The PDK used here is IHP SG13G2 with a modified .lib file: the timing, capacitance and power values were changed, while the .lef, .gds and wire RC files are unchanged. All results below are for the modified .lib, and differ from what the original PDK gives.

==> src/rtl/frame_swap_controller_pkg.sv <==
// Shared types and defaults for the double-buffer frame swap controller.
package frame_swap_controller_pkg;

  typedef enum logic [2:0] {
    IDLE,
    DRAWING,
    READY,
    SWAP,
    PAUSED
  } swap_state_t;

  localparam int DEFAULT_CNT_WIDTH     = 16;
  localparam int DEFAULT_MIN_VBLANKS   = 2;
  localparam int DEFAULT_STALL_VBLANKS = 8;

  // Bits needed to hold 0..max_value (never less than one bit).
  function automatic int count_bits(input int max_value);
    return (max_value < 2) ? 1 : $clog2(max_value + 1);
  endfunction

endpackage

==> src/rtl/frame_swap_controller_if.sv <==
// Handshake bundle between VGA timing, the drawing manager and the swap controller.
interface frame_swap_controller_if
  import frame_swap_controller_pkg::*;
#(
  parameter int CNT_WIDTH = DEFAULT_CNT_WIDTH
) ();

  logic                 enable;
  logic                 vblank_start;
  logic                 frame_done;
  logic                 draw_start;
  logic                 draw_ack;
  logic                 write_buffer_select;
  logic                 read_buffer_select;
  logic [CNT_WIDTH-1:0] swap_count;
  logic [CNT_WIDTH-1:0] missed_count;
  logic                 stall;

  modport master (
    output enable, vblank_start, frame_done,
    input  draw_start, draw_ack, write_buffer_select, read_buffer_select,
    input  swap_count, missed_count, stall
  );

  modport slave (
    input  enable, vblank_start, frame_done,
    output draw_start, draw_ack, write_buffer_select, read_buffer_select,
    output swap_count, missed_count, stall
  );

endinterface

==> src/rtl/frame_swap_controller_sat_counter.sv <==
// Up-counter that holds at MAX; clear wins over increment.
module sat_counter #(
  parameter int             WIDTH = 16,
  parameter logic [WIDTH-1:0] MAX = {WIDTH{1'b1}}
) (
  input  logic             clk,
  input  logic             rst,
  input  logic             clear,
  input  logic             inc,
  output logic [WIDTH-1:0] value
);

  logic [WIDTH-1:0] value_reg;

  always_ff @(posedge clk) begin
    if (rst || clear) begin
      value_reg <= '0;
    end else if (inc && (value_reg != MAX)) begin
      value_reg <= value_reg + 1'b1;
    end
  end

  assign value = value_reg;

endmodule

==> src/rtl/frame_swap_controller.sv <==
// Double-buffer sequencer: runs the drawing manager, flips front/back buffers at vblank.
module frame_swap_controller
  import frame_swap_controller_pkg::*;
#(
  parameter int MIN_VBLANKS   = DEFAULT_MIN_VBLANKS,
  parameter int STALL_VBLANKS = DEFAULT_STALL_VBLANKS,
  parameter int CNT_WIDTH     = DEFAULT_CNT_WIDTH
) (
  input logic                    clk,
  input logic                    rst,
  frame_swap_controller_if.slave bus
);

  localparam int VB_WIDTH    = count_bits(MIN_VBLANKS);
  localparam int DWELL_WIDTH = count_bits(STALL_VBLANKS);

  swap_state_t state_reg;
  swap_state_t state_next;

  logic read_sel_reg;
  logic write_sel_reg;
  logic draw_start_reg;
  logic draw_ack_reg;
  logic stall_reg;
  logic draw_start_next;
  logic draw_ack_next;
  logic swap_go;
  logic eligible;
  logic stall_hit;

  logic [VB_WIDTH-1:0]    vb_cnt;
  logic [DWELL_WIDTH-1:0] dwell;
  logic [CNT_WIDTH-1:0]   stat_value [2];
  logic [1:0]             stat_inc;

  assign eligible  = bus.vblank_start && ((int'(vb_cnt) + 1) >= MIN_VBLANKS);
  assign stall_hit = (state_reg == DRAWING) && bus.vblank_start &&
                     ((int'(dwell) + 1) >= STALL_VBLANKS);

  // vb_cnt keeps running outside IDLE so the rate cap spans swap to swap.
  sat_counter #(
    .WIDTH (VB_WIDTH),
    .MAX   (VB_WIDTH'(MIN_VBLANKS))
  ) u_vb_cnt (
    .clk   (clk),
    .rst   (rst),
    .clear (swap_go),
    .inc   (bus.vblank_start && (state_reg != IDLE)),
    .value (vb_cnt)
  );

  sat_counter #(
    .WIDTH (DWELL_WIDTH),
    .MAX   (DWELL_WIDTH'(STALL_VBLANKS))
  ) u_dwell (
    .clk   (clk),
    .rst   (rst),
    .clear (swap_go),
    .inc   (bus.vblank_start && (state_reg == DRAWING)),
    .value (dwell)
  );

  assign stat_inc[0] = swap_go;
  assign stat_inc[1] = (state_reg == DRAWING) && eligible;

  for (genvar gi = 0; gi < 2; gi++) begin : g_stat
    sat_counter #(
      .WIDTH (CNT_WIDTH)
    ) u_stat (
      .clk   (clk),
      .rst   (rst),
      .clear (1'b0),
      .inc   (stat_inc[gi]),
      .value (stat_value[gi])
    );
  end

  always_comb begin
    state_next      = state_reg;
    draw_start_next = 1'b0;
    draw_ack_next   = 1'b0;
    swap_go         = 1'b0;
    case (state_reg)
      IDLE: begin
        if (bus.enable) begin
          state_next      = DRAWING;
          draw_start_next = 1'b1;
        end
      end
      DRAWING: begin
        // While our ack is on the wire the manager still shows the old frame_done.
        if (bus.frame_done && !draw_ack_reg) begin
          state_next = READY;
        end
      end
      READY: begin
        if (eligible) begin
          swap_go       = 1'b1;
          state_next    = SWAP;
          draw_ack_next = bus.enable;
        end
      end
      SWAP: begin
        state_next = draw_ack_reg ? DRAWING : PAUSED;
      end
      PAUSED: begin
        if (bus.enable) begin
          state_next    = DRAWING;
          draw_ack_next = 1'b1;
        end
      end
      default: begin
        state_next = IDLE;
      end
    endcase
  end

  always_ff @(posedge clk) begin
    if (rst) begin
      state_reg      <= IDLE;
      read_sel_reg   <= 1'b0;
      write_sel_reg  <= 1'b1;
      draw_start_reg <= 1'b0;
      draw_ack_reg   <= 1'b0;
      stall_reg      <= 1'b0;
    end else begin
      state_reg      <= state_next;
      draw_start_reg <= draw_start_next;
      draw_ack_reg   <= draw_ack_next;
      if (swap_go) begin
        read_sel_reg  <= ~read_sel_reg;
        write_sel_reg <= read_sel_reg;
      end
      if (stall_hit) begin
        stall_reg <= 1'b1;
      end
    end
  end

  assign bus.draw_start          = draw_start_reg;
  assign bus.draw_ack            = draw_ack_reg;
  assign bus.read_buffer_select  = read_sel_reg;
  assign bus.write_buffer_select = write_sel_reg;
  assign bus.stall               = stall_reg;
  assign bus.swap_count          = stat_value[0];
  assign bus.missed_count        = stat_value[1];

endmodule
==> src/flat_wrapper.sv <==
// flat-port wrapper written by rule: the top's interface ports become plain ports
module frame_swap_controller_flat import frame_swap_controller_pkg::*;
#(
  parameter int MIN_VBLANKS   = DEFAULT_MIN_VBLANKS,
  parameter int STALL_VBLANKS = DEFAULT_STALL_VBLANKS,
  parameter int CNT_WIDTH     = DEFAULT_CNT_WIDTH
)
  (clk, rst, bus_enable, bus_vblank_start, bus_frame_done, bus_draw_start, bus_draw_ack, bus_write_buffer_select, bus_read_buffer_select, bus_swap_count, bus_missed_count, bus_stall);
  frame_swap_controller_if #(.CNT_WIDTH(CNT_WIDTH)) bus_i ();
  input logic clk;
  input logic rst;
  input wire logic [$bits(bus_i.enable)-1:0] bus_enable;
  input wire logic [$bits(bus_i.vblank_start)-1:0] bus_vblank_start;
  input wire logic [$bits(bus_i.frame_done)-1:0] bus_frame_done;
  output wire logic [$bits(bus_i.draw_start)-1:0] bus_draw_start;
  output wire logic [$bits(bus_i.draw_ack)-1:0] bus_draw_ack;
  output wire logic [$bits(bus_i.write_buffer_select)-1:0] bus_write_buffer_select;
  output wire logic [$bits(bus_i.read_buffer_select)-1:0] bus_read_buffer_select;
  output wire logic [$bits(bus_i.swap_count)-1:0] bus_swap_count;
  output wire logic [$bits(bus_i.missed_count)-1:0] bus_missed_count;
  output wire logic [$bits(bus_i.stall)-1:0] bus_stall;
  assign bus_i.enable = bus_enable;
  assign bus_i.vblank_start = bus_vblank_start;
  assign bus_i.frame_done = bus_frame_done;
  assign bus_draw_start = bus_i.draw_start;
  assign bus_draw_ack = bus_i.draw_ack;
  assign bus_write_buffer_select = bus_i.write_buffer_select;
  assign bus_read_buffer_select = bus_i.read_buffer_select;
  assign bus_swap_count = bus_i.swap_count;
  assign bus_missed_count = bus_i.missed_count;
  assign bus_stall = bus_i.stall;
  frame_swap_controller #(.MIN_VBLANKS(MIN_VBLANKS), .STALL_VBLANKS(STALL_VBLANKS), .CNT_WIDTH(CNT_WIDTH)) u_core (.clk(clk), .rst(rst), .bus(bus_i));
endmodule
==> config.mk <==
export PLATFORM = ihp-sg13g2
export DESIGN_NAME = frame_swap_controller_flat
export DESIGN_NICKNAME = d
export VERILOG_FILES = /design/src/rtl/frame_swap_controller_pkg.sv /design/src/rtl/frame_swap_controller_if.sv /design/src/rtl/frame_swap_controller_sat_counter.sv /design/src/rtl/frame_swap_controller.sv /design/src/flat_wrapper.sv
export SDC_FILE = /design/constraint.sdc
export NUM_CORES = 1
export LEC_CHECK = 0
export ABC_AREA = 1
export BUFFER_PORTS_ARGS = -buffer_cell sg13g2_buf_1
export CORE_AREA = 22 22 167 113
export DETAILED_ROUTE_END_ITERATION = 8
export DIE_AREA = 0 0 189 135
export LIB_FILES = /design/modified/sg13g2_stdcell_typ_1p20V_25C.lib
export PLACE_DENSITY_LB_ADDON = 0.12
export SLEW_MARGIN = 20
export SYNTH_ARGS = -nofsm -noshare
export SYNTH_HDL_FRONTEND = slang
export SYNTH_SLANG_ARGS = --single-unit
==> constraint.sdc <==
create_clock -name clk -period 1.8 [get_ports clk]
set_input_delay 0.18 -clock clk [delete_from_list [all_inputs] [get_ports clk]]
set_output_delay 0.18 -clock clk [all_outputs]
set_load 0.02 [all_outputs]
==> ihp-sg13g2_excerpts/config.mk <==
# Some lines of ihp-sg13g2/config.mk
# The design's config.mk overrides what is set with ?=.
export DONT_USE_CELLS += \
sg13g2_lgcp_1 \
sg13g2_sighold \
sg13g2_slgcp_1 \
sg13g2_dfrbp_2
export MIN_ROUTING_LAYER    ?= Metal2
export MAX_ROUTING_LAYER    ?= Metal5
==> ihp-sg13g2_excerpts/tech.lef <==
# Some lines of ihp-sg13g2/lef/sg13g2_tech.lef
LAYER Metal1
  TYPE ROUTING ;
  DIRECTION HORIZONTAL ;
  PITCH 0.42 ;
  WIDTH 0.16 ;
END Metal1
LAYER Metal2
  TYPE ROUTING ;
  DIRECTION VERTICAL ;
  PITCH 0.48 ;
  WIDTH 0.20 ;
END Metal2
LAYER Metal3
  TYPE ROUTING ;
  DIRECTION HORIZONTAL ;
  PITCH 0.42 ;
  WIDTH 0.20 ;
END Metal3
LAYER Metal4
  TYPE ROUTING ;
  DIRECTION VERTICAL ;
  PITCH 0.48 ;
  WIDTH 0.20 ;
END Metal4
LAYER Metal5
  TYPE ROUTING ;
  DIRECTION HORIZONTAL ;
  PITCH 0.42 ;
  WIDTH 0.20 ;
END Metal5
# Some lines of ihp-sg13g2/lef/sg13g2_stdcell.lef
SITE CoreSite
  CLASS CORE ;
  SIZE 0.48 BY 3.78 ;
END CoreSite
==> ihp-sg13g2_excerpts/setRC.tcl <==
# Some lines of ihp-sg13g2/setRC.tcl
# Resistance in kohm and capacitance in pF, per um of wire. Final timing uses extracted values instead.
set_layer_rc -layer Metal2 -resistance 2.53519E-03 -capacitance 1.69121E-04
set_layer_rc -layer Metal3 -resistance 1.54329E-03 -capacitance 1.82832E-04
set_layer_rc -layer Metal4 -resistance 6.31424E-04 -capacitance 1.66454E-04
set_layer_rc -layer Metal5 -resistance 6.84051E-04 -capacitance 8.57431E-05
set_wire_rc -signal -resistance 2.07259E-03 -capacitance 1.73072E-04
set_wire_rc -clock -resistance 2.48603E-03 -capacitance 1.44812E-04
==> ihp-sg13g2_excerpts/modified/cells.lib <==
/* modified .lib (not the original values) */
/* Excerpt of the modified library that the flow read. Cells: for some kinds of gate, the type with
   the most instances after synthesis (run 1). Some cells of the worst setup path after synthesis
   (run 1) are included. Delay tables are given for some arcs of that path, cut to the rows and
   columns near its slews and loads. Further tables are examples, with their first few index points
   only. Other cells, attributes and tables are omitted. */
/* /design/modified/sg13g2_stdcell_typ_1p20V_25C.lib (modified) */
library (sg13g2_stdcell_typ_1p20V_25C) {
  delay_model : table_lookup;
  capacitive_load_unit (1,pf);
  leakage_power_unit : "1pW";
  time_unit : "1ns";
  voltage_unit : "1V";
  nom_voltage : 1.2;
  power_lut_template (POWER_7x7ds1) {
    variable_1 : input_transition_time;
    variable_2 : total_output_net_capacitance;
  }
  lu_table_template (TIMING_DELAY_7x7ds1) {
    variable_1 : input_net_transition;
    variable_2 : total_output_net_capacitance;
  }
  power_lut_template (passive_POWER_7x1ds1) {
    variable_1 : input_transition_time;
  }
  cell (sg13g2_a21o_1) {
    area : 12.7008;
    cell_leakage_power : 226.363;
    pin (X) {
      direction : "output";
      function : "((A1*A2)+B1)";
      max_capacitance : 0.3;
      timing () {
        related_pin : "A1";
        timing_sense : positive_unate;
        timing_type : combinational;
        cell_rise (TIMING_DELAY_7x7ds1) {
          index_1 ("0.0186, 0.0966, 0.174");
          index_2 ("0.001, 0.0234");
          values ( \
            "0.0848071, 0.159033", \
            "0.122475, 0.196832", \
            "0.14917, 0.224706" \
          );
        }
      }
    }
    pin (A1) {
      direction : "input";
      capacitance : 0.00266323;
    }
    pin (A2) {
      direction : "input";
      capacitance : 0.00275119;
    }
    pin (B1) {
      direction : "input";
      capacitance : 0.002579;
    }
  }
  cell (sg13g2_buf_1) {
    area : 7.2576;
    cell_leakage_power : 175.404;
    pin (X) {
      direction : "output";
      function : "A";
      max_capacitance : 0.3;
    }
    pin (A) {
      direction : "input";
      capacitance : 0.00190125;
    }
  }
  cell (sg13g2_buf_4) {
    area : 14.5152;
    pin (X) {
      direction : "output";
      function : "A";
      max_capacitance : 1.2;
      timing () {
        related_pin : "A";
        timing_sense : positive_unate;
        timing_type : combinational;
        cell_fall (TIMING_DELAY_7x7ds1) {
          index_1 ("0.0186, 0.0966");
          index_2 ("0.001, 0.0936, 0.156");
          values ( \
            "0.063069, 0.127912, 0.16368", \
            "0.100844, 0.166706, 0.202631" \
          );
        }
      }
    }
    pin (A) {
      direction : "input";
      capacitance : 0.00310981;
    }
  }
  cell (sg13g2_dfrbpq_1) {
    area : 48.9888;
    cell_leakage_power : 985.296;
    pin (Q) {
      direction : "output";
      function : "IQ";
      max_capacitance : 0.3;
      timing () {
        related_pin : "CLK";
        timing_sense : non_unate;
        timing_type : rising_edge;
        cell_rise (TIMING_DELAY_7x7ds1) {
          index_1 ("0.0186, 0.0966");
          index_2 ("0.001, 0.0234, 0.039, 0.0648");
          values ( \
            "0.204769, 0.290238, 0.346982, 0.441132", \
            "0.253987, 0.34021, 0.397106, 0.490786" \
          );
        }
      }
    }
    pin (CLK) {
      direction : "input";
      capacitance : 0.00329592;
      internal_power () {
        rise_power (passive_POWER_7x1ds1) {
          index_1 ("0.0186, 0.0966");
          values ( \
            "0.0128143, 0.0123662" \
          );
        }
      }
    }
    pin (D) {
      direction : "input";
      capacitance : 0.00168935;
    }
    pin (RESET_B) {
      direction : "input";
      capacitance : 0.00605313;
    }
    ff (IQ,IQN) {
      clear : "RESET_B'";
      clocked_on : "CLK";
      next_state : "D";
    }
  }
  cell (sg13g2_inv_1) {
    area : 5.4432;
    cell_leakage_power : 119.076;
    pin (Y) {
      direction : "output";
      function : "!(A)";
      max_capacitance : 0.3;
      internal_power () {
        related_pin : "A";
        rise_power (POWER_7x7ds1) {
          index_1 ("0.0186, 0.0966");
          index_2 ("0.001, 0.0234");
          values ( \
            "0.00150319, 0.001933", \
            "0.00150274, 0.00169374" \
          );
        }
      }
    }
    pin (A) {
      direction : "input";
      capacitance : 0.00321154;
    }
  }
  cell (sg13g2_inv_2) {
    area : 7.2576;
    pin (Y) {
      direction : "output";
      function : "!(A)";
      max_capacitance : 0.6;
      timing () {
        related_pin : "A";
        timing_sense : negative_unate;
        timing_type : combinational;
        cell_rise (TIMING_DELAY_7x7ds1) {
          index_1 ("0.0186, 0.0966, 0.174, 0.3294");
          index_2 ("0.001, 0.0468");
          values ( \
            "0.0168089, 0.079244", \
            "0.0316437, 0.119113", \
            "0.0388469, 0.150499", \
            "0.0474458, 0.199362" \
          );
        }
      }
    }
    pin (A) {
      direction : "input";
      capacitance : 0.00635587;
    }
  }
  cell (sg13g2_nand2_1) {
    area : 7.2576;
    cell_leakage_power : 125.931;
    pin (Y) {
      direction : "output";
      function : "!(A*B)";
      max_capacitance : 0.3;
      internal_power () {
        related_pin : "B";
        rise_power (POWER_7x7ds1) {
          index_1 ("0.0186, 0.0966");
          index_2 ("0.001, 0.0234, 0.039");
          values ( \
            "0.00184142, 0.0019807, 0.0019574", \
            "0.00169741, 0.0018522, 0.0018571" \
          );
        }
      }
    }
    pin (A) {
      direction : "input";
      capacitance : 0.00239532;
    }
    pin (B) {
      direction : "input";
      capacitance : 0.00247184;
    }
  }
  cell (sg13g2_nand3_1) {
    area : 9.072;
    pin (Y) {
      direction : "output";
      function : "!(A*B*C)";
      max_capacitance : 0.3;
      timing () {
        related_pin : "A";
        timing_sense : negative_unate;
        timing_type : combinational;
        cell_fall (TIMING_DELAY_7x7ds1) {
          index_1 ("0.0186, 0.0966, 0.174, 0.3294");
          index_2 ("0.001, 0.0234");
          values ( \
            "0.0351437, 0.144194", \
            "0.0555365, 0.173665", \
            "0.0685066, 0.201863", \
            "0.0865168, 0.248966" \
          );
        }
      }
    }
    pin (A) {
      direction : "input";
      capacitance : 0.00239021;
    }
    pin (B) {
      direction : "input";
      capacitance : 0.00249788;
    }
    pin (C) {
      direction : "input";
      capacitance : 0.00247271;
    }
  }
  cell (sg13g2_nand4_1) {
    area : 10.8864;
    pin (Y) {
      direction : "output";
      function : "!(A*B*C*D)";
      max_capacitance : 0.3;
      timing () {
        related_pin : "A";
        timing_sense : negative_unate;
        timing_type : combinational;
        cell_fall (TIMING_DELAY_7x7ds1) {
          index_1 ("0.0186, 0.0966");
          index_2 ("0.001, 0.0234");
          values ( \
            "0.0457138, 0.188968", \
            "0.066627, 0.215601" \
          );
        }
      }
    }
    pin (A) {
      direction : "input";
      capacitance : 0.00238295;
    }
    pin (B) {
      direction : "input";
      capacitance : 0.00249858;
    }
    pin (C) {
      direction : "input";
      capacitance : 0.00251413;
    }
    pin (D) {
      direction : "input";
      capacitance : 0.00248945;
    }
  }
  cell (sg13g2_o21ai_1) {
    area : 9.072;
    cell_leakage_power : 168.431;
    pin (Y) {
      direction : "output";
      function : "!((A1+A2)*B1)";
      max_capacitance : 0.3;
      timing () {
        related_pin : "A1";
        timing_sense : negative_unate;
        timing_type : combinational;
        cell_rise (TIMING_DELAY_7x7ds1) {
          index_1 ("0.0186, 0.0966, 0.174");
          index_2 ("0.001, 0.0234");
          values ( \
            "0.0601573, 0.201264", \
            "0.0858135, 0.230429", \
            "0.102496, 0.255389" \
          );
        }
      }
    }
    pin (A1) {
      direction : "input";
      capacitance : 0.00397843;
    }
    pin (A2) {
      direction : "input";
      capacitance : 0.00394191;
    }
    pin (B1) {
      direction : "input";
      capacitance : 0.00378736;
    }
  }
  cell (sg13g2_or2_1) {
    area : 9.072;
    cell_leakage_power : 225.194;
    pin (X) {
      direction : "output";
      function : "(A+B)";
      max_capacitance : 0.3;
      timing () {
        related_pin : "A";
        timing_sense : positive_unate;
        timing_type : combinational;
        cell_rise (TIMING_DELAY_7x7ds1) {
          index_1 ("0.0186, 0.0966, 0.174");
          index_2 ("0.001, 0.0234");
          values ( \
            "0.0586214, 0.127235", \
            "0.0972716, 0.166429", \
            "0.122197, 0.192259" \
          );
        }
      }
    }
    pin (A) {
      direction : "input";
      capacitance : 0.0025675;
    }
    pin (B) {
      direction : "input";
      capacitance : 0.002389;
    }
  }
  cell (sg13g2_tiehi) {
    area : 7.2576;
    cell_leakage_power : 71.4213;
    pin (L_HI) {
      direction : "output";
      function : "1";
    }
  }
  cell (sg13g2_xnor2_1) {
    area : 14.5152;
    cell_leakage_power : 227.877;
    pin (Y) {
      direction : "output";
      function : "!(A^B)";
      max_capacitance : 0.3;
      timing () {
        related_pin : "A";
        timing_sense : non_unate;
        timing_type : combinational;
        cell_rise (TIMING_DELAY_7x7ds1) {
          index_1 ("0.0186, 0.0966");
          index_2 ("0.001, 0.0234");
          values ( \
            "0.0739787, 0.253524", \
            "0.111435, 0.297273" \
          );
        }
      }
    }
    pin (A) {
      direction : "input";
      capacitance : 0.00612775;
    }
    pin (B) {
      direction : "input";
      capacitance : 0.00554626;
    }
  }
}
(results with the modified .lib)
== The excerpt's cells in the synthesized netlist (run 1) ==
Instances and area
  nand2_1: count 116, area of all instances 841.9 um^2
  inv_1: count 104, area of all instances 566.1 um^2
  nand3_1: count 65, area of all instances 589.7 um^2
  dfrbpq_1: count 46, area of all instances 2253.5 um^2
  nand4_1: count 13, area of all instances 141.5 um^2
  o21ai_1: count 12, area of all instances 108.9 um^2
  xnor2_1: count 8, area of all instances 116.1 um^2
  buf_1: count 7, area of all instances 50.8 um^2
  a21o_1: count 4, area of all instances 50.8 um^2
  inv_2: count 3, area of all instances 21.8 um^2
  buf_4: count 1, area of all instances 14.5 um^2
  or2_1: count 1, area of all instances 9.1 um^2
  tiehi: count 1, area of all instances 7.3 um^2
  types not in the excerpt (6): count 20, area of all instances 190.5 um^2
  all cells: count 401, area of all instances 4962.3 um^2

== Cell delays on the worst setup path before layout (run 1) ==
Ideal clock, no wire load.
Launch
  kind: reg-to-reg
  launch clock arrival: 0.0000 ns
Arcs
  dfrbpq_1: pins CLK to Q, transitions rise to rise, input slew 0.0000 ns, load 0.0307 pF, arc delay 0.3048 ns, output arrival 0.3048 ns
  nand3_1: pins A to Y, transitions rise to fall, input slew 0.1733 ns, load 0.0110 pF, arc delay 0.1277 ns, output arrival 0.4326 ns
  inv_2: pins A to Y, transitions fall to rise, input slew 0.1076 ns, load 0.0073 pF, arc delay 0.0451 ns, output arrival 0.4776 ns
  nand4_1: pins A to Y, transitions rise to fall, input slew 0.0360 ns, load 0.0110 pF, arc delay 0.1148 ns, output arrival 0.5924 ns
  inv_2: pins A to Y, transitions fall to rise, input slew 0.1346 ns, load 0.0073 pF, arc delay 0.0488 ns, output arrival 0.6411 ns
  nand4_1: pins A to Y, transitions rise to fall, input slew 0.0396 ns, load 0.0079 pF, arc delay 0.0959 ns, output arrival 0.7370 ns
  inv_1: pins A to Y, transitions fall to rise, input slew 0.1103 ns, load 0.0073 pF, arc delay 0.0632 ns, output arrival 0.8002 ns
  nand4_1: pins A to Y, transitions rise to fall, input slew 0.0510 ns, load 0.0118 pF, arc delay 0.1244 ns, output arrival 0.9246 ns
  inv_2: pins A to Y, transitions fall to rise, input slew 0.1407 ns, load 0.0073 pF, arc delay 0.0496 ns, output arrival 0.9742 ns
  nand4_1: pins A to Y, transitions rise to fall, input slew 0.0405 ns, load 0.0083 pF, arc delay 0.0987 ns, output arrival 1.0729 ns
  nand2_2: pins A to Y, transitions fall to rise, input slew 0.1166 ns, load 0.0191 pF, arc delay 0.0635 ns, output arrival 1.1364 ns
  nand2_2: pins A to Y, transitions rise to fall, input slew 0.0521 ns, load 0.0124 pF, arc delay 0.0512 ns, output arrival 1.1876 ns
  buf_4: pins A to X, transitions fall to fall, input slew 0.0433 ns, load 0.0236 pF, arc delay 0.0909 ns, output arrival 1.2786 ns
  nand2_1: pins A to Y, transitions fall to rise, input slew 0.0339 ns, load 0.0024 pF, arc delay 0.0249 ns, output arrival 1.3035 ns
  nand3_1: pins A to Y, transitions rise to fall, input slew 0.0361 ns, load 0.0032 pF, arc delay 0.0504 ns, output arrival 1.3539 ns
  inv_1: pins A to Y, transitions fall to rise, input slew 0.0462 ns, load 0.0017 pF, arc delay 0.0278 ns, output arrival 1.3817 ns
At the end point
  arrival: 1.3817 ns
  required time: 1.6486 ns
  slack: 0.2669 ns

(results with the modified .lib)
==> results.yml, run 1 <==
cts:
  hold_buffers: 0
  root_buffer: "buf_8"
  clock_latency_ns: 0.17
  cts_buffer_depth: 2
  cts-htree-levels: 3
  numCtsBuffers: 9
  clkSinkCount: 46
  cts_tree: "done"
  clk_pin_slew_worst_paths_ns: 0.03
worst_setup_path:
  critPathLaunchType: "flip-flop"
  path_class: "reg -> reg"
  worst_r2r_endpoint: "u_core.g_stat[1].u_stat.value[13]$_SDFFE_PP0P_"
  end_kind: "flip-flop"
  reg2reg_slack_ns: 0.21
  crit_required_ns: 1.82
  reg2reg_depth: 16
  cp_max_fo: 5
  cp.arrival_ns: 1.61
  timing.rr.start: "u_core.g_stat[1].u_stat.value[0]$_SDFFE_PP0P_"
layout:
  postLayoutCellArea_um2: 5970
  multi_input_area_um2: 2040
  regArea_um2: 2260
  fillers: 803
  area_delta_synth_final_pct: 20.3
  largest_reg_flops: 32
  fin_cells: 519
  final_util_pct: 47.5
  n_antenna_cell: 0
  nets: 524
  layout-drive-gt1-share_pct: 4.05
global_routing:
  overflow: 0
  track_usage_pct: 5.07
  grt_pass1_vias: 2590
  grt_pass1_wl_um: 15000
  grt_antenna_before_repair: 0
  grt_max_degree: 9
synthesis:
  synth_warnings: 1
  syn_area_um2: 4960
  synth_seq_area_share_pct: 45.4
  yosysTopAreaCellShare_pct: 45.4
  yosys-top-cells-area: "dfrbpq_1 45%, nand2_1 17%, nand3_1 12%"
  avgSynthCellArea_um2: 12.4
  synthDistinctLibCells: 19
  synth_largest_area_cell: "dfrbpq_1"
  synth-seq-cells: 46
  synthCells: 401
floorplan:
  core-area_um2: 12600
  fp.dieH_um: 135
  nWellTaps: 0
  initial_core_util_pct: 39.5
  die_area_um2: 25500
  die_w_um: 189
  row_count: 23
  ios: 42
timing:
  min_period_over_period_pct: 88.1
  relSlewSlack_pct: 93.1
  skew_ns: 0.00357
  hold_viol: 0
  hold_slack_ns: 0.181
  timing.final.ws_setup_ns: 0.213
  setup_tns_ns: 0
  post-route-min-period_ns: 1.59
  final-max-slew-violation-count: 0
  fmax_mhz: 630
  finalSetupViolations: 0
  drv_fanout: 0
  worst_pin_slew_ns: 0.173
power:
  irDropWorstVdd_v: 0.00689
  total_power_mw: 2.96
  cellPowerDensity_nw_per_um2: 496
  leakage_nw: 558
drt:
  drt_pass1_iterations: 4
  drt_wl_total_um: 9070
  vias: 2524
  viasPerCell: 4.86
  drtIter0Drc: 59
  dr_wl_metal3_um: 4430
  wl_per_cell_um: 17.5
  metal2Wirelength_um: 4600
  drc: 0
  ant_nets: 0
  wl_metal4_um: 45
place:
  placed_cells: 497
  place_ws_ns: 0.0569
  hpwlAfterDp_um: 7340
  place_area_um2: 5650
  io_buffers: 41
  finalWeightedCongestion: 0.505
outcome:
  status: "finished clean"
hold_path:
  whs_path_depth: 3
  min_path_type: "in -> reg"
  min-delay-start: "bus_enable"
  whs_endpoint: "u_core.bus.draw_ack$_SDFF_PP0_"
job:
  maxCapViolCount: 0
[kinds of logic after synthesis]
kind of cell / synth area share (%)
buffers and inverters: 13.3
AOI/OAI and AO/OA: 3.62
DFF: 45.4
other: 0.146
and+or+nand+nor: 35.1
xor gates and xnor gates: 2.34
[routing by layer]
metal,vias up,GRT usage (%),share of wire [%]
Metal5,-,0,0
Metal4,0,0,0.50
Metal3,16,8.80,49
Metal2,1063,11.9,51
Metal1,1445,-,-
[synthesized netlist by cell type]
cell      instances
tiehi             1
inv_2             3
a21o_1            4
dfrbpq_1         46
nand2_1         116
inv_1           104
o21ai_1          12
a22oi_1           1
nand4_1          13
nand3_1          65
a21oi_1           1
or2_1             1
xnor2_1           8
buf_2             1
nand2_2           2
buf_4             1
buf_1             7
nand2b_1         14
nand3b_1          1
[where the power goes]
part	switching [mW]	internal [mW]
Combinational	0.252	0.154
Clock	0.270	0.489
Sequential	0.0446	1.75
[timing repair]
item / in CTS / in global routing
setup buffers: 0 / 11
resized for setup: 0 / 5
setup endpoints to repair: 0 / 23
[worst max-delay path: stages (launching register included)]
cell and delay (ns):
dfrbpq_2 0.26, nand3_1 0.14, inv_2 0.05, nand4_1 0.13
inv_2 0.06, nand4_1 0.10, inv_1 0.08, nand4_1 0.12
inv_2 0.05, nand4_1 0.12, nand2_2 0.06, nand2_2 0.05
buf_2 0.10, nand2_1 0.04, nand2_1 0.03, nand2_1 0.03
inv_1 0.03
[worst max path at each step]
| stage | slack [ns] | endpoint | start |
|---|---|---|---|
| after global placement | 0.16 | u_core.g_stat[1].u_stat.value[3]$_SDFFE_PP0P_ | u_core.g_stat[1].u_stat.value[0]$_SDFFE_PP0P_ |
| after CTS | 0.04 | u_core.g_stat[1].u_stat.value[3]$_SDFFE_PP0P_ | u_core.g_stat[1].u_stat.value[0]$_SDFFE_PP0P_ |
| after global routing | -0.001 | u_core.g_stat[1].u_stat.value[10]$_SDFFE_PP0P_ | u_core.g_stat[1].u_stat.value[0]$_SDFFE_PP0P_ |
| after detailed placement | 0.06 | u_core.g_stat[1].u_stat.value[3]$_SDFFE_PP0P_ | u_core.g_stat[1].u_stat.value[0]$_SDFFE_PP0P_ |
| final | 0.21 | u_core.g_stat[1].u_stat.value[13]$_SDFFE_PP0P_ | u_core.g_stat[1].u_stat.value[0]$_SDFFE_PP0P_ |
| after floorplan | 0.27 | u_core.g_stat[1].u_stat.value[0]$_SDFFE_PP0P_ | u_core.g_stat[1].u_stat.value[0]$_SDFFE_PP0P_ |
[area by class of cell]
class | instances | share of cell area [%]
Clock buffer | 9 | 3.56
Sequential cell | 46 | 37.8
Inverter | 107 | 9.85
Timing Repair Buffer | 71 | 8.87
Clock inverter | 2 | 0.182
Tie cell | 46 | 5.59
Multi-Input combinational cell | 238 | 34.2
[cells in the final DEF (no fill, tap or decap), types with 2 or more instances in the layout]
master,n
tiehi,46
buf_8,9
buf_1,66
inv_1,106
dfrbpq_1,44
buf_2,4
inv_2,3
dfrbpq_2,2
nand3_1,65
a21o_1,4
xnor2_1,8
nand2b_1,14
nand2_1,116
o21ai_1,12
nand4_1,13
nand2_2,2
(Power assumes the default switching activity.)
==> inputs of run 2 (changes only) <==
- clock period: 1.8 -> 2 ns (I/O delays scaled with it)
(results with the modified .lib)
==> run 2 against run 1 <==
  * Core utilization decreased by 0.69 points
  * Sequential power decreased by 10%
  * Largest power group unchanged
  * Global-route usage decreased by 0.077 points
  * First-iteration DRC count up 15%
==> results.yml, run 2 (synthesis results as in run 1) <==
global_routing:
  grt_pass1_wl_um: 14800
  grt_max_degree: 9
  overflow: 0
  grt_pass1_vias: 2577
  grt_antenna_before_repair: 0
  track_usage_pct: 4.99
floorplan:
  nWellTaps: 0
  row_count: 23
  initial_core_util_pct: 39.5
  die_w_um: 189
  die_area_um2: 25500
  ios: 42
  core-area_um2: 12600
  fp.dieH_um: 135
cts:
  clkSinkCount: 46
  clock_latency_ns: 0.17
  root_buffer: "buf_8"
  clk_pin_slew_worst_paths_ns: 0.03
  hold_buffers: 0
  cts-htree-levels: 3
  cts_tree: "done"
  numCtsBuffers: 9
  cts_buffer_depth: 2
drt:
  wl_per_cell_um: 17.3
  top_layer: "Metal4"
  wl_metal4_um: 62
  drt_wl_total_um: 8810
  metal2Wirelength_um: 4170
  drc: 0
  ant_nets: 0
  drtIter0Drc: 68
  drt_pass1_iterations: 4
  vias: 2463
  dr_wl_metal3_um: 4570
  viasPerCell: 4.84
power:
  combPwrFrac_pct: 13.4
  power_switching_share_pct: 19.1
  cellPowerDensity_nw_per_um2: 452
  p_seq_share_pct: 60.8
  pwr-share-clk_pct: 25.8
  leakage_nw: 563
  irDropWorstVdd_v: 0.00639
  p_int_mw: 2.15
  power_switching_uw: 507
worst_setup_path:
  path_cells: "nand3_1 > inv_2 > nand4_1 > inv_2 > nand4_1 > buf_2 > inv_1 > nand4_1 > inv_2 > nand4_1 > nand2_2 > nand2_2 > buf_2 > nand2_1 > nand3_1 > inv_1"
  cp.arrival_ns: 1.77
  cp_top_family: "simple AND/OR/NAND/NOR gates"
  path_common_cell: "nand4_1"
  path_buf_inv: 7
  cp_slowest_cell: "dfrbpq_1"
  startpoint: "u_core.g_stat[1].u_stat.value[0]$_SDFFE_PP0P_"
  max_stage_delay_ns: 0.27
  timing.rr.start: "u_core.g_stat[1].u_stat.value[0]$_SDFFE_PP0P_"
  crit_required_ns: 2.02
  cp_max_fo: 8
  critPathLaunchType: "flip-flop"
  path_class: "reg -> reg"
  end_kind: "flip-flop"
job:
  maxCapViolCount: 0
place:
  hpwlAfterDp_um: 7110
  io_buffers: 41
  finalWeightedCongestion: 0.504
layout:
  nets: 514
  mostFrequentLayoutCells: "116 x nand2_1, 106 x inv_1, 65 x nand3_1"
  n_antenna_cell: 0
  layout-drive-gt1-share_pct: 3.14
  final_common_cell: "nand2_1"
  area_delta_synth_final_pct: 18.6
  largest_reg_flops: 32
outcome:
  status: "finished clean"
timing:
  rsz0062_at_grt: "false"
  worst_pin_slew_ns: 0.240
  final-max-slew-violation-count: 0
  hold_viol: 0
  fmax_mhz: 571
  hold_slack_ns: 0.201
  skew_ns: 0.00586
  post-route-min-period_ns: 1.75
  min_period_over_period_pct: 87.6
  finalSetupViolations: 0
  setup_tns_ns: 0
  drv_fanout: 0
  relSlewSlack_pct: 90.4
hold_path:
  min_path_type: "in -> reg"
  min-delay-start: "bus_enable"
==> run 2: worst reg2reg max path: cells and delay by family (launching register included) <==
kind | cells | stage delay [ns]
buffers and inverters | 7 | 0.51
DFF | 1 | 0.27
and+or+nand+nor | 9 | 0.82
==> run 2: area by class of cell <==
class / count / area (um2)
tie cells: 46 / 334
fillers: 800 / 6680
multi-input cells: 238 / 2040
flip-flops and latches: 46 / 2250
clock buffers: 9 / 212
inverters: 107 / 588
clock inverters: 2 / 10.9
repair buffers: 61 / 446
==> run 2: layer usage <==
layer | GRT usage (%) | up-vias
Metal1 | - | 1422
Metal2 | 10.8 | 1027
Metal4 | 0 | 0
Metal5 | 0 | -
Metal3 | 9.28 | 14
==> run 2: worst paths after layout <==
| path | cells after the start | slack (ns) | end |
|---|---|---|---|
| worst max-delay path | 16 | 0.25 | u_core.g_stat[1].u_stat.value[8]$_SDFFE_PP0P_ |
| worst min-delay path | 3 | 0.20 | u_core.bus.draw_ack$_SDFF_PP0_ |
| worst max register to register | 16 | 0.25 | u_core.g_stat[1].u_stat.value[8]$_SDFFE_PP0P_ |
| worst min register to register | 2 | 0.35 | u_core.bus.write_buffer_select$_SDFFE_PP1P_ |
==> run 2: power groups by stage <==
stage	Clock, mW	Combinational [mW]	Sequential, mW
after floorplan	0	0.240	1.65
after global placement	0	0.351	1.63
after detailed placement	0	0.357	1.63
after CTS	0.711	0.359	1.62
after global routing	0.746	0.417	1.62
final	0.685	0.357	1.62
==> run 2: what timing repair did <==
action                                  in CTS  in global routing
endpoints found under the setup margin       0                 13
setup buffers                                0                  6
endpoints found under the hold margin        0                  0
gates resized for setup                      0                  1
==> run 2: through the flow <==
step | util (%) | cell area (um2) | setup slack, ns | instances | power [mW]
2_1_floorplan | - | 5290 | 0.467 | 446 | 1.89
3_3_place_gp | 44.7 | 5610 | 0.164 | 492 | 1.98
3_5_place_dp | 44.7 | 5610 | 0.110 | 492 | 1.99
4_1_cts | 46.5 | 5840 | 0.0865 | 503 | 2.69
5_1_grt | 46.8 | 5880 | 0.0241 | 509 | 2.79
6_report | 46.8 | 5880 | 0.249 | 509 | 2.66
==> inputs of run 3 (changes only) <==
- CELL_PAD_IN_SITES_DETAIL_PLACEMENT: unset -> 1
- CELL_PAD_IN_SITES_GLOBAL_PLACEMENT: unset -> 1
(results with the modified .lib)
==> run 3 against run 2 <==
  * Global-route usage grew 0.60 points
  * Final cell count decreased by 0.39%
  * Routed wire length grew 13%
  * Via count rose by 1.1%
  * Die area unchanged
  * Power increased by 0.94%
  * Critical endpoint is now u_core.g_stat[0].u_stat.value[12]$_SDFFE_PP0P_
  * Hold slack gained 0.014 ns
  * Critical path depth stayed put
  * Sequential power barely moved
==> results.yml, run 3 (synthesis results as in run 1) <==
place:
  placed_cells: 496
  place_area_um2: 5640
  io_buffers: 41
  place_ws_ns: 0.208
  finalWeightedCongestion: 0.501
  hpwlAfterDp_um: 8150
worst_setup_path:
  cp_top_family: "simple AND/OR/NAND/NOR gates"
  crit_required_ns: 2.03
  cp_slowest_cell: "dfrbpq_1"
  path_common_cell: "inv_1"
  max_stage_delay_ns: 0.28
  worst_r2r_endpoint: "u_core.g_stat[0].u_stat.value[12]$_SDFFE_PP0P_"
  reg2reg_depth: 16
  startpoint: "u_core.g_stat[0].u_stat.value[0]$_SDFFE_PP0P_"
  timing.rr.start: "u_core.g_stat[0].u_stat.value[0]$_SDFFE_PP0P_"
  endpoint: "u_core.g_stat[0].u_stat.value[12]$_SDFFE_PP0P_"
  critPathLaunchType: "flip-flop"
  path_cells: "nand3_1 > inv_1 > nand4_1 > inv_1 > nand4_1 > inv_1 > nand4_1 > inv_1 > nand4_1 > nand2_1 > nand2_2 > buf_1 > nand2_1 > nand2_1 > nand2_1 > inv_1"
  cp.arrival_ns: 1.74
  cp.depth: 16
  path_buf_inv: 6
  end_kind: "flip-flop"
  path_class: "reg -> reg"
  cp_max_fo: 8
  reg2reg_slack_ns: 0.29
drt:
  ant_nets: 0
  drt_pass1_iterations: 4
  viasPerCell: 4.91
  wl_per_cell_um: 19.6
  drc: 0
  vias: 2489
  drt_wl_total_um: 9960
  drtIter0Drc: 69
power:
  cellPowerDensity_nw_per_um2: 457
  power_switching_uw: 531
  total_power_mw: 2.68
  combPwrFrac_pct: 13.8
  p_seq_share_pct: 60.2
  leakage_nw: 506
  power_switching_share_pct: 19.8
  pwr-share-clk_pct: 26.0
  p_int_mw: 2.15
  irDropWorstVdd_v: 0.0197
job:
  maxCapViolCount: 0
timing:
  hold_viol: 0
  finalSetupViolations: 0
  setup_tns_ns: 0
  skew_ns: 0.00390
  worst_pin_slew_ns: 0.193
  relSlewSlack_pct: 92.3
  rsz0062_at_grt: "false"
  final-max-slew-violation-count: 0
  min_period_over_period_pct: 85.5
  timing.final.ws_setup_ns: 0.291
  fmax_mhz: 585
  post-route-min-period_ns: 1.71
  drv_fanout: 0
global_routing:
  grt_pass1_wl_um: 16400
  grt_pass1_vias: 2795
  grt_max_degree: 9
  overflow: 0
  grt_antenna_before_repair: 0
  track_usage_pct: 5.59
cts:
  clkSinkCount: 46
  clock_latency_ns: 0.17
  post-cts-setup-buffers: 0
  cts_buffer_depth: 2
  clk_pin_slew_worst_paths_ns: 0.03
  numCtsBuffers: 9
  cts-htree-levels: 3
  root_buffer: "buf_8"
  cts_tree: "done"
layout:
  area_delta_synth_final_pct: 18.3
  layout-drive-gt1-share_pct: 3.16
  fin_cells: 507
  nets: 512
  largest_reg_flops: 32
  fillers: 967
  final_common_cell: "nand2_1"
  n_antenna_cell: 0
  postLayoutCellArea_um2: 5870
  mostFrequentLayoutCells: "115 x nand2_1, 106 x inv_1, 65 x nand3_1"
floorplan:
  initial_core_util_pct: 39.5
  die_area_um2: 25500
  nWellTaps: 0
  row_count: 23
  core-area_um2: 12600
  fp.dieH_um: 135
  ios: 42
  die_w_um: 189
outcome:
  status: "finished clean"
hold_path:
  min_path_type: "in -> reg"
==> run 3: layout make-up <==
type | instances | area (um2) | area share (%)
tie cells | 46 | 334 | 5.69
inverters | 107 | 588 | 10.0
clock buffers | 9 | 212 | 3.62
multi-input cells | 238 | 2040 | 34.8
clock inverters | 2 | 10.9 | 0.185
repair buffers | 59 | 430 | 7.32
flip-flops and latches | 46 | 2250 | 38.4
==> run 3: power by group through the flow <==
stage	Clock, mW	Combinational (mW)	Sequential [mW]
after global placement	0	0.355	1.63
after CTS	0.719	0.371	1.62
final	0.697	0.369	1.62
after global routing	0.752	0.427	1.62
after floorplan	0	0.240	1.65
after detailed placement	0	0.369	1.63
==> run 3: repair_timing <==
| action | CTS | global route |
|---|---|---|
| hold buffers | 0 | 0 |
| endpoints found under the hold margin | 0 | 0 |
| resized for setup | 0 | 1 |
| endpoints found under the setup margin | 0 | 2 |
==> run 3: worst register-to-register path: cells and delay by family (launching register included) <==
| kind | cells | stage delay, ns |
|---|---|---|
| simple gates | 10 | 0.92 |
| flops | 1 | 0.28 |
| buf+inv | 6 | 0.37 |
==> run 3: worst min path at each step <==
stage | startpoint | to | slack [ns] | depth (start not counted)
6_report | bus_enable | u_core.bus.draw_ack$_SDFF_PP0_ | 0.21 | 3
2_1_floorplan | bus_enable | u_core.bus.draw_ack$_SDFF_PP0_ | 0.29 | 2
5_1_grt | bus_enable | u_core.bus.draw_ack$_SDFF_PP0_ | 0.21 | 3
3_5_place_dp | u_core.bus.write_buffer_select$_SDFFE_PP1P_ | u_core.bus.write_buffer_select$_SDFFE_PP1P_ | 0.37 | 2
3_3_place_gp | u_core.bus.write_buffer_select$_SDFFE_PP1P_ | u_core.bus.write_buffer_select$_SDFFE_PP1P_ | 0.35 | 2
4_1_cts | bus_enable | u_core.bus.draw_ack$_SDFF_PP0_ | 0.21 | 3
==> run 3: through the flow <==
stage | hold WS (ns) | util, %
floorplan | 0.291 | -
global placement | 0.345 | 44.9
detailed placement | 0.371 | 44.9
CTS | 0.209 | 46.7
global route | 0.213 | 46.7
finish | 0.215 | 46.7
==> run 3: layer usage <==
layer   wire (um)  global-route usage, %  up-vias
Metal4         40                      0        0
Metal3       4840                   9.58        8
Metal5          0                      0        -
Metal2       5080                   13.3     1069
Metal1          -                      -     1412
